===== config.mk =====
export PLATFORM = ihp-sg13g2
export DESIGN_NAME = generic_staging_rx_buffer
export DESIGN_NICKNAME = d
export VERILOG_FILES = /design/src/rtl/generic_staging_pkg.sv /design/src/rtl/generic_sync_fifo_core.sv /design/src/rtl/generic_staging_rx_buffer.sv
export SDC_FILE = /design/constraint.sdc
export NUM_CORES = 1
export LEC_CHECK = 0
export BUFFER_PORTS_ARGS = -buffer_cell sg13g2_buf_2
export CAP_MARGIN = 20
export CORE_MARGIN = 20
export CORE_UTILIZATION = 50
export CTS_BUF_LIST = sg13g2_buf_8 sg13g2_buf_16
export DETAILED_ROUTE_END_ITERATION = 10
export GPL_TIMING_DRIVEN = 0
export PLACE_DENSITY_LB_ADDON = 0.15
export SLEW_MARGIN = 20
export SYNTH_ARGS = -nofsm -noshare
export SYNTH_HDL_FRONTEND = slang
export SYNTH_HIERARCHICAL = 1
export SYNTH_SLANG_ARGS = --single-unit

===== constraint.sdc =====
create_clock -name clk -period 2.97 [get_ports clk]
set_input_delay 0.297 -clock clk [delete_from_list [all_inputs] [get_ports clk]]
set_output_delay 0.297 -clock clk [all_outputs]
set_load 0.1 [all_outputs]

===== src/rtl/generic_staging_pkg.sv =====
// Shared helpers for the staged valid/ready receive path.
package generic_staging_pkg;

   function automatic int staging_skid(input int stage_depth,
                                       input int rdy_depth);
      return stage_depth + rdy_depth + 1;
   endfunction

   function automatic int ptr_wrap(input int ptr, input int depth);
      return (ptr >= depth - 1) ? 0 : ptr + 1;
   endfunction

endpackage


===== src/rtl/generic_sync_fifo_core.sv =====
// Circular-buffer FIFO core: storage, pointers, occupancy.
module generic_sync_fifo_core
   import generic_staging_pkg::*;
#(
   parameter  int WIDTH = 8,
   parameter  int DEPTH = 16,
   localparam int AW    = (DEPTH > 1) ? $clog2(DEPTH) : 1,
   localparam int CW    = $clog2(DEPTH + 1)
) (
   input  logic             clk,
   input  logic             rst,
   input  logic             i_push,
   input  logic             i_pop,
   input  logic [WIDTH-1:0] i_wdata,
   output logic [WIDTH-1:0] o_rdata,
   output logic [CW-1:0]    o_count,
   output logic [CW-1:0]    o_count_next,
   output logic             o_empty,
   output logic             o_wr_ok
);

   logic [WIDTH-1:0] r_mem [DEPTH];
   logic [AW-1:0]    r_wr_ptr;
   logic [AW-1:0]    r_rd_ptr;
   logic [CW-1:0]    r_count;
   logic             w_full;
   logic             w_empty;
   logic             w_rd;
   logic             w_wr;
   logic [CW-1:0]    w_count_next;

   assign w_full  = (r_count == CW'(DEPTH));
   assign w_empty = (r_count == '0);
   assign w_rd    = i_pop & ~w_empty;
   // A full FIFO still takes a beat when the head leaves the same cycle
   assign w_wr    = i_push & (~w_full | w_rd);

   assign w_count_next = r_count + CW'(w_wr) - CW'(w_rd);

   always_ff @(posedge clk or posedge rst) begin
      if (rst) begin
         r_wr_ptr <= '0;
         r_rd_ptr <= '0;
         r_count  <= '0;
      end else begin
         if (w_wr)
            r_wr_ptr <= AW'(ptr_wrap(int'(r_wr_ptr), DEPTH));
         if (w_rd)
            r_rd_ptr <= AW'(ptr_wrap(int'(r_rd_ptr), DEPTH));
         r_count <= w_count_next;
      end
   end

   always_ff @(posedge clk) begin
      if (w_wr)
         r_mem[r_wr_ptr] <= i_wdata;
   end

   assign o_rdata      = r_mem[r_rd_ptr];
   assign o_count      = r_count;
   assign o_count_next = w_count_next;
   assign o_empty      = w_empty;
   assign o_wr_ok      = w_wr;

endmodule


===== src/rtl/generic_staging_rx_buffer.sv =====
// Receive terminator for a staged valid/data link: skid FIFO,
// registered up_rdy threshold and sticky overflow flag.
module generic_staging_rx_buffer
   import generic_staging_pkg::*;
#(
   parameter  int WIDTH       = 8,
   parameter  int STAGE_DEPTH = 2,
   parameter  int RDY_DEPTH   = 2,
   parameter  int FIFO_DEPTH  = 16,
   localparam int SKID        = staging_skid(STAGE_DEPTH, RDY_DEPTH),
   localparam int CW          = $clog2(FIFO_DEPTH + 1)
) (
   input  logic             clk,
   input  logic             rst,
   input  logic             in_vld,
   input  logic [WIDTH-1:0] in_data,
   output logic             up_rdy,
   output logic             out_vld,
   output logic [WIDTH-1:0] out_data,
   input  logic             out_rdy,
   output logic [CW-1:0]    count,
   output logic             overflow
);

   if (FIFO_DEPTH <= SKID) begin : g_depth_chk
      $fatal(1, "generic_staging_rx_buffer: FIFO_DEPTH must exceed SKID");
   end

   logic          r_up_rdy;
   logic          r_overflow;
   logic          w_empty;
   logic          w_wr_ok;
   logic [CW-1:0] w_count_next;

   generic_sync_fifo_core #(
      .WIDTH (WIDTH),
      .DEPTH (FIFO_DEPTH)
   ) u_core (
      .clk          (clk),
      .rst          (rst),
      .i_push       (in_vld),
      .i_pop        (out_rdy),
      .i_wdata      (in_data),
      .o_rdata      (out_data),
      .o_count      (count),
      .o_count_next (w_count_next),
      .o_empty      (w_empty),
      .o_wr_ok      (w_wr_ok)
   );

   // Keep room for every beat that can still be in flight once ready drops
   always_ff @(posedge clk or posedge rst) begin
      if (rst) begin
         r_up_rdy   <= 1'b0;
         r_overflow <= 1'b0;
      end else begin
         r_up_rdy   <= (FIFO_DEPTH - int'(w_count_next)) > SKID;
         r_overflow <= r_overflow | (in_vld & ~w_wr_ok);
      end
   end

   assign up_rdy   = r_up_rdy;
   assign out_vld  = ~w_empty;
   assign overflow = r_overflow;

endmodule


==> results of run 1 <==
-- state kept, by name (all words and copies together), names as in the netlist --
register / cells
u_core/r_mem: 128
u_core/o_count: 5
u_core/r_rd_ptr: 4
u_core/r_wr_ptr: 4
overflow: 1
up_rdy: 1
-- cells by family (layout without fill, tap and decap cells) --
logic type	after synthesis	count (layout)	share of synthesized area, %
muxes	173	173	29.1
buffers and inverters	62	167	5.10
other	1	128	0.0581
xor gates and xnor gates	10	10	1.16
DFF	143	143	56.1
AOI/OAI and AO/OA	29	29	2.54
and+or+nand+nor	82	82	5.87
-- per-layer routing --
| layer | vias up | GRT usage (%) | share of wire [%] |
|---|---|---|---|
| Metal3 | 43 | 12.7 | 46 |
| Metal2 | 1958 | 18.6 | 53 |
| Metal1 | 2243 | - | - |
| Metal4 | 2 | 0 | 1.3 |
| Metal5 | - | 0 | 0.028 |
-- worst paths after layout --
check | from | end | slack, ps | cells past startpoint
min reg2reg | overflow | overflow | 290 | 1
min in group asynchronous | rst | overflow | 160 | 2
max | u_core/r_rd_ptr[1] | out_data[7] | 650 | 8
max reg2reg | u_core/o_count[2] | u_core/r_mem[7][6] | 1160 | 10
min | in_vld | overflow | 130 | 2
max in group asynchronous | rst | u_core/o_count[1] | 2490 | 3
-- stage by stage --
| stage | setup WS, ps | hold WS [ps] |
|---|---|---|
| floorplan | 1230 | 286 |
| global placement | 1400 | 275 |
| detailed placement | 1030 | 283 |
| CTS | 620 | 119 |
| global route | 522 | 115 |
| finish | 654 | 133 |
-- critical path, cell delays in order (launching register included) --
cell	delay (ps)
sg13g2_dfrbpq_1	170
sg13g2_buf_2	90
sg13g2_buf_1	290
sg13g2_buf_2	190
sg13g2_buf_1	260
sg13g2_mux4_1	190
sg13g2_a22oi_1	100
sg13g2_nand3_1	130
sg13g2_buf_2	220
-- cells in the mapped netlist, types with 4 or more instances --
master           count
sg13g2_mux2_1      148
sg13g2_dfrbpq_1    143
sg13g2_mux4_1       25
sg13g2_nor2_1       21
sg13g2_nand2_1      19
sg13g2_buf_1        18
sg13g2_buf_2        16
sg13g2_inv_1        12
sg13g2_nand3_1      11
sg13g2_a21oi_1      10
sg13g2_buf_4         9
sg13g2_a21o_1        8
sg13g2_buf_8         7
sg13g2_xnor2_1       7
sg13g2_a22oi_1       5
sg13g2_and2_1        4
sg13g2_nor2b_1       4
sg13g2_nor4_1        4
-- area by class of cell --
class	instances	area [um^2]
fillers	1157	9080
flip-flops and latches	143	7010
multi-input cells	294	4830
clock buffers	49	1500
tie cells	128	929
plain buffers	50	572
repair buffers	41	332
clock inverters	15	81.6
inverters	12	65.3
-- power by group through the flow --
stage | clock, mW | combinational [mW] | sequential (mW)
2_1_floorplan | 0 | 2.21 | 4.26
3_3_place_gp | 0 | 2.79 | 4.21
3_5_place_dp | 0 | 2.88 | 4.25
4_1_cts | 2.32 | 2.90 | 4.23
5_1_grt | 2.42 | 3.07 | 4.30
6_report | 2.30 | 2.88 | 4.22
==> impl_summary.md, run 1 <==
Status
The run finished, with violations left. The final reports fail on max-fanout violations.

Critical path
The endpoint class of the critical path is an output port. The endpoint required time on the critical path is 2670 ps. The critical path class is flip-flop to output port. In this run the worst path has a maximum fanout of 8.

STA classifies the critical path startpoint as a flip-flop. STA puts the critical path data arrival time at 2020 ps.

Clock network
The CTS tree is built. The later pin in the worst-skew pair is clocked with a latency of 370 ps. The cts-stage hold buffer count is 0. Once the clock tree was built, the setup fixing pass inserted 0 buffers. The number of buffers between clock root and the deepest sink is 3. In this run, CTS created clock tree buffers numbering 49. The clock tree synthesis step divided the H-tree into 5 levels. The clock slew at the register clock pins of the worst setup and hold paths is 30 ps.

Once the clock tree was built, the resizer swapped 0 gates to a different size. CTS placed an instance of sg13g2_buf_8 at the clock tree root. The count of clock tree sinks is 143.

Synth
By area the synthesized netlist is led by sg13g2_dfrbpq_1 56%, sg13g2_mux2_1 22%, sg13g2_mux4_1 7.6%. The mapped netlist covers 12500 um^2. The fraction of post-synthesis cell area in the top cell type by area is 56.1%. The largest area contributor in the synthesized netlist is sg13g2_dfrbpq_1. After technology mapping, the gate count stands at 500. The commonest register cell after synthesis is sg13g2_dfrbpq_1. After synthesis, flip-flops and latches occupy 56.1% of the total area.

The post-synthesis average cell area is 25.0 um^2. After synthesis, the netlist uses 34 different library cells. The register bit total from synthesis is 143. During synthesis, Yosys emitted a total of 4 warnings.

Placement
Routability-driven placement finished with a final weighted congestion of 0.488. The post-detailed-placement cell area is 13700 um^2. Input and output buffers added on the ports amount to 19. Once detailed placement completed, the half-perimeter wirelength came to 15600 um. The number of cells in the design after placement is 668.

Pwr
Summed over all nets, the switching power comes to 2.51 mW. The overall power is 9.41 mW. Per report_power, the combinational group accounts for 30.6% of the total. The static leakage is 685 nW. Across the VDD grid, the largest voltage drop is 6420 uV. The share of power burned in the clock network is 24.5%. The cell-internal power is 6.90 mW. Dividing total power by cell area gives a power density of 614 nW/um^2. The switching power as a share of total power is 26.6%.

The register share of total power is 44.9%.

Cells and area
The most common cell after layout, fill and taps aside is sg13g2_mux2_1. The filler-free cell count of the finished design is 732. The core utilization of the finished layout is 62.8%.

0 antenna diodes ended up in the layout. The library cells used most frequently in the layout, excluding fill and tap cells, are 148 x sg13g2_mux2_1, 143 x sg13g2_dfrbpq_1, 128 x sg13g2_tiehi, 40 x sg13g2_buf_8, 40 x sg13g2_buf_1. The share of post-route cells with drive strength above 1 is 15.0%. The area growth from synthesis to layout is 22.7%. The finished cells cover 15300 um^2. The number of nets in the final layout is 731.

Floorplanning
The floorplan step defined a die boundary enclosing 39200 um^2. The initial core utilization is 51.2%. The overall die width is 198 um.

Tap insertion was completed with 0 tapcells. In this run the standard cell core region covers 24400 um^2. The die is 198 um tall.

The I/O pin count is 28. In this run the core area contains 41 standard-cell rows.

GRT
Global routing used 7.67% of the available tracks. The global route total overflow is 0. The number of global-route vias before repair was 4725. The first global-routing pass estimated 33500 um of wire. Entering global routing, the biggest net connects 17 pins.

The number of antenna violations at the first check in global routing is 0.

STA
The maximum clock frequency is 432 MHz. The relative max-transition margin is 82.2%. Dividing the final minimum period by the clock period gives 78.0%. The setup clock skew after layout is 5.79 ps. The max-fanout violation count is 1. Adding up every negative setup slack in the final design gives 0 ps. The count of pins over their slew limit is 0.

After layout, the minimum clock period comes to 2320 ps. The final hold violation count is 0. For the pin with the worst max-slew slack, the measured transition is 447 ps. The number of setup violations in the final report is 0. Setup repair after global routing left no endpoint under its margin.

Flow run
Max-cap violations in this run came to 0.

Drt
The count of nets left with antenna violations once routing finished came out at 0. The total length of routed Metal4 wires is 274 um. In the detailed route, the total length drawn on Metal3 is 10000 um. The final route contains 4246 vias. For this run, design rule violations remaining after detail routing come to 0. The average routed wire per standard cell is 29.7 um.

Using the TritonRoute via totals, the vias-per-cell ratio works out to 5.80. For this block, the routed nets add up to 21700 um of wire. The detailed-routing wirelength on Metal2 is 11500 um. The iteration-0 DRC count of the detailed router is 134. For this run, the detailed router's first-pass iteration total came to 4.

Hold path
The tightest min-delay check is of the input pin to flip-flop type.
Power figures use the tool's default switching activity.
==> run 2, diff against run 1 <==
--- a/config.mk
+++ b/config.mk
@@ -5,6 +5,7 @@
 export SDC_FILE = /design/constraint.sdc
 export NUM_CORES = 1
 export LEC_CHECK = 0
+export ABC_AREA = 1
 export BUFFER_PORTS_ARGS = -buffer_cell sg13g2_buf_2
 export CAP_MARGIN = 20
 export CORE_MARGIN = 20
==> constraint.sdc (replaced) <==
create_clock -name clk -period 2.4 [get_ports clk]
set_input_delay 0.24 -clock clk [delete_from_list [all_inputs] [get_ports clk]]
set_output_delay 0.24 -clock clk [all_outputs]
set_load 0.1 [all_outputs]
==> impl_summary.md, run 2 <==
Clock network
The H-tree depth reported by CTS came to 5 (unchanged). The CTS tree is built. The TritonCTS buffer count came to 49 (unchanged). The clock root buffer is sg13g2_buf_8. The buffer count from post-CTS setup fixing is 0 (unchanged). The number of buffers between clock root and the deepest sink was 3 (unchanged). The clock slew at the register clock pins of the worst setup and hold paths came to 20 ps (about the same). The count of clock tree sinks came to 143 (unchanged). The latest clock arrival within the worst-skew pair came to 370 ps (about the same).

Synth
The gate count of the mapped netlist is 756 (+51%). The largest area contributor in the synthesized netlist is sg13g2_dfrbpq_1. The fraction of post-synthesis cell area in the top cell type by area came to 56.9% (+0.82 points). The area share of xor/xnor cells in the synthesized design came to 1.30% (+0.13 points). The post-synthesis average cell area is 16.3 um^2 (-35%). The register bit total from synthesis is 143 (unchanged). Yosys attributes the largest share of cell area to sg13g2_dfrbpq_1 57%, sg13g2_o21ai_1 9.9%, sg13g2_nand2_1 9.6%. After synthesis, the largest family of logic cells by area is simple AND/OR/NAND/NOR gates. Ranked by instance count, the synthesized netlist is headed by 163 x sg13g2_nand2_1, 143 x sg13g2_dfrbpq_1, 134 x sg13g2_o21ai_1. The post-synthesis mux area share is 0.295% (-29 points). The share of the synthesized area in compound gates (AO/OA/AOI/OAI) was 13.9% (+11 points). The post-synthesis instance area is 12300 um^2 (-1.4%). The number of unique standard cell types used by synthesis is 27 (-21%). The area share of and/or/nand/nor cells after synthesis is 22.5% (+17 points). sg13g2_nand2_1 is the most common cell in the netlist. The most used flip-flop cell after synthesis is sg13g2_dfrbpq_1. The fraction of the yosys area taken by sequential cells is 56.9% (+0.82 points). The Yosys warning count is 4 (unchanged).

GRT
The total global routing track utilization is 10.4% (+2.7 points). The largest net degree at the start of global routing is 17 (unchanged). The global route total overflow is 0 (unchanged).

The first-pass GRT wire length came to 44400 um (+33%). The number of global-route vias before repair is 6088 (+29%). The number of antenna violations at the first check in global routing is 0 (unchanged).

Status
The run finished, with violations left. The final reports fail on max-fanout violations.

Critical path
The buffering stage count on the worst path with inverters included is 6 (+1). The critical path class is flip-flop to output port. The maximum fanout along the worst path is 8 (unchanged).

The endpoint class of the critical path is an output port. The element type at the critical path start is a flip-flop. The worst register-to-register path begins at u_core/o_count[2]. Traced cell by cell, the critical path runs through buf_2, buf_2, inv_1, buf_1, buf_1, nand2b_1, nand3_1, nand3_1, nand3_1, nand2_1, buf_2.

The cell with the largest stage delay on the worst path is sg13g2_buf_1. The critical path's largest stage delay is 270 ps (-20 ps). The arrival time of data at the critical path endpoint is 2010 ps (about the same). The critical path starts at u_core/r_rd_ptr[0]. The endpoint required time on the critical path is 2160 ps (-510 ps). On the critical path the largest part of the delay comes from buffers and inverters.

STA
The setup clock skew after layout was 4.95 ps (-0.834 ps). Counting I/O delays and the setup requirement, the final critical path takes 2250 ps. The total negative setup slack was 0 ps (unchanged). In the finished design, the share of the clock period the worst path needs comes to 93.9%. The relative max-transition margin is 86.3% (+4.1 points). The pin slew with the least headroom to its limit is 344 ps (-103 ps). The count of pins over their slew limit came to 0 (unchanged).

The final hold violation count is 0 (unchanged). Setup repair after global routing left no endpoint under its margin. The number of setup violations in the final report is 0 (unchanged). The maximum clock frequency is 444 MHz. The max-fanout violation count is 1 (unchanged).

Floorplanning
The die height is 197 um (-0.58%). The row count is 40 (-2.4%). The tap cell count is 0 (unchanged). The initial core utilization was 52.0% (+0.84 points). The area inside the core boundary is 23700 um^2 (-3.0%). The overall die width is 197 um (-0.58%). The total die area came to 38800 um^2 (-1.1%).

The I/O pin count is 28 (unchanged).

Cells and area
The top cell types in the final layout, fill and taps aside, are 163 x sg13g2_nand2_1, 143 x sg13g2_dfrbpq_1, 134 x sg13g2_o21ai_1, 128 x sg13g2_tiehi. The flip-flop count of the largest register after layout came to 128 (unchanged). The share of post-route cells with drive strength above 1 came to 13.4% (-1.6 points). The fill cell instance count of the final layout is 1188 (+2.7%). The count of antenna diodes in the layout is 0 (unchanged). The total area of sequential cells is 7010 um^2 (unchanged).

Leaving out fill and tap cells, the most frequent cell in the layout is sg13g2_nand2_1. The register ranked first by flip-flop count is u_core/r_mem. The multi-input gate area in the final layout was 4670 um^2 (-3.3%). The area overhead of the layout relative to synthesis is 25.4%. The number of nets in the final layout was 1020 (+40%).

Drt
The detailed-routing wirelength on Metal2 is 14900 um (+30%). The residual DRC count is 0 (unchanged). The via count is 6140 (+45%). The iteration-0 DRC count of the detailed router was 414 (+210%).

The residual antenna-violating net count after detailed routing is 0 (unchanged). The Metal3 routed wirelength is 12700 um (+27%). The average routed wire per standard cell came to 29.4 um (-0.89%). The detailed-router iteration count before antenna repair is 5 (+1). The total routed wirelength came to 30000 um (+38%). The total length of routed Metal4 wires is 2260 um (+730%).

The detail-routed via count per cell came to 6.01 (+3.7%).

Pwr
The total power per unit cell area is 751 nW/um^2 (+22%). The static leakage is 612 nW (-11%). The switching power as a share of total power is 32.4% (+5.7 points). The register share of total power came to 44.0% (-0.9 points). The cell-internal power was 7.83 mW (+14%). The highest ir drop seen on vdd is 8080 uV (+26%). The overall power is 11.6 mW (+23%).

The share of power burned in the clock network was 24.8% (+0.3 points). The logic gate share of total power was 31.2% (+0.6 points). The power dissipated by switching net loads came to 3.75 mW (+50%).

Hold path
The class of the tightest hold or removal check is input pin to flip-flop. The hold path startpoint is in_vld.

Placement
The total of buffers placed on input and output ports came to 27 (+8). The total half-perimeter wirelength after legalization and detailed placement is 22200 um (+42%). The routability-driven placement congestion ratio was 0.493 (+0.94%).

Flow run
The number of max-cap violations is 0 (unchanged).
[run 2: logic make-up after synthesis]
logic type      Yosys count
mux                       2
flops                   143
simple gates            335
buf+inv                  83
other cells               1
xor+xnor                 11
compound gates          181
[run 2: per-stage QoR]
| step | cell area, um^2 | instances | worst slack [ps] | util [%] | hold WS [ps] |
|---|---|---|---|---|---|
| finish | 15400 | 1021 | 147 | 65.2 | 94.1 |
| global route | 15400 | 1021 | 26.1 | 65.2 | 82.2 |
| floorplan | 13200 | 883 | 756 | - | 266 |
| detailed placement | 13800 | 957 | 381 | 58.4 | 275 |
| CTS | 15400 | 1021 | 1.23 | 65.1 | 83.7 |
| global placement | 13500 | 910 | 666 | 56.9 | 271 |
[run 2: timing repair]
action,CTS,global route
setup endpoints to repair,2,8
hold endpoints to repair,0,0
hold buffers,0,0
gates resized for setup,2,12
[run 2: routing by layer]
metal,GRT usage (%),up-vias,part of all wire (%)
Metal1,-,3029,-
Metal2,25.3,2827,49
Metal3,15.8,272,42
Metal4,1.35,12,7.5
Metal5,0.179,-,0.66
[run 2: layout make-up]
cell class | count | share of cell area [%]
plain buffers | 53 | 2.87
clock buffers | 49 | 9.75
clock inverters | 15 | 0.529
inverters | 30 | 1.15
multi-input cells | 529 | 30.3
flip-flops and latches | 143 | 45.4
tie cells | 128 | 6.02
repair buffers | 74 | 4.02
[run 2: path summary, 6_finish.rpt]
| check | to | slack [ps] | cells after the start |
|---|---|---|---|
| max in group asynchronous | u_core/o_count[1] | 2030 | 3 |
| setup reg to reg | u_core/r_mem[15][1] | 830 | 10 |
| min in group asynchronous | overflow | 100 | 2 |
| setup / recovery | out_data[4] | 150 | 11 |
| hold reg to reg | overflow | 280 | 1 |
| hold / removal | overflow | 90 | 2 |
[run 2: power groups by stage]
stage                     clock network, mW  logic, mW  registers [mW]
after floorplan                           0       2.30            5.16
after global placement                    0       3.27            5.07
after detailed placement                  0       3.49            5.11
after CTS                              2.87       3.54            5.09
after global routing                   3.00       3.90            5.17
final                                  2.87       3.61            5.10
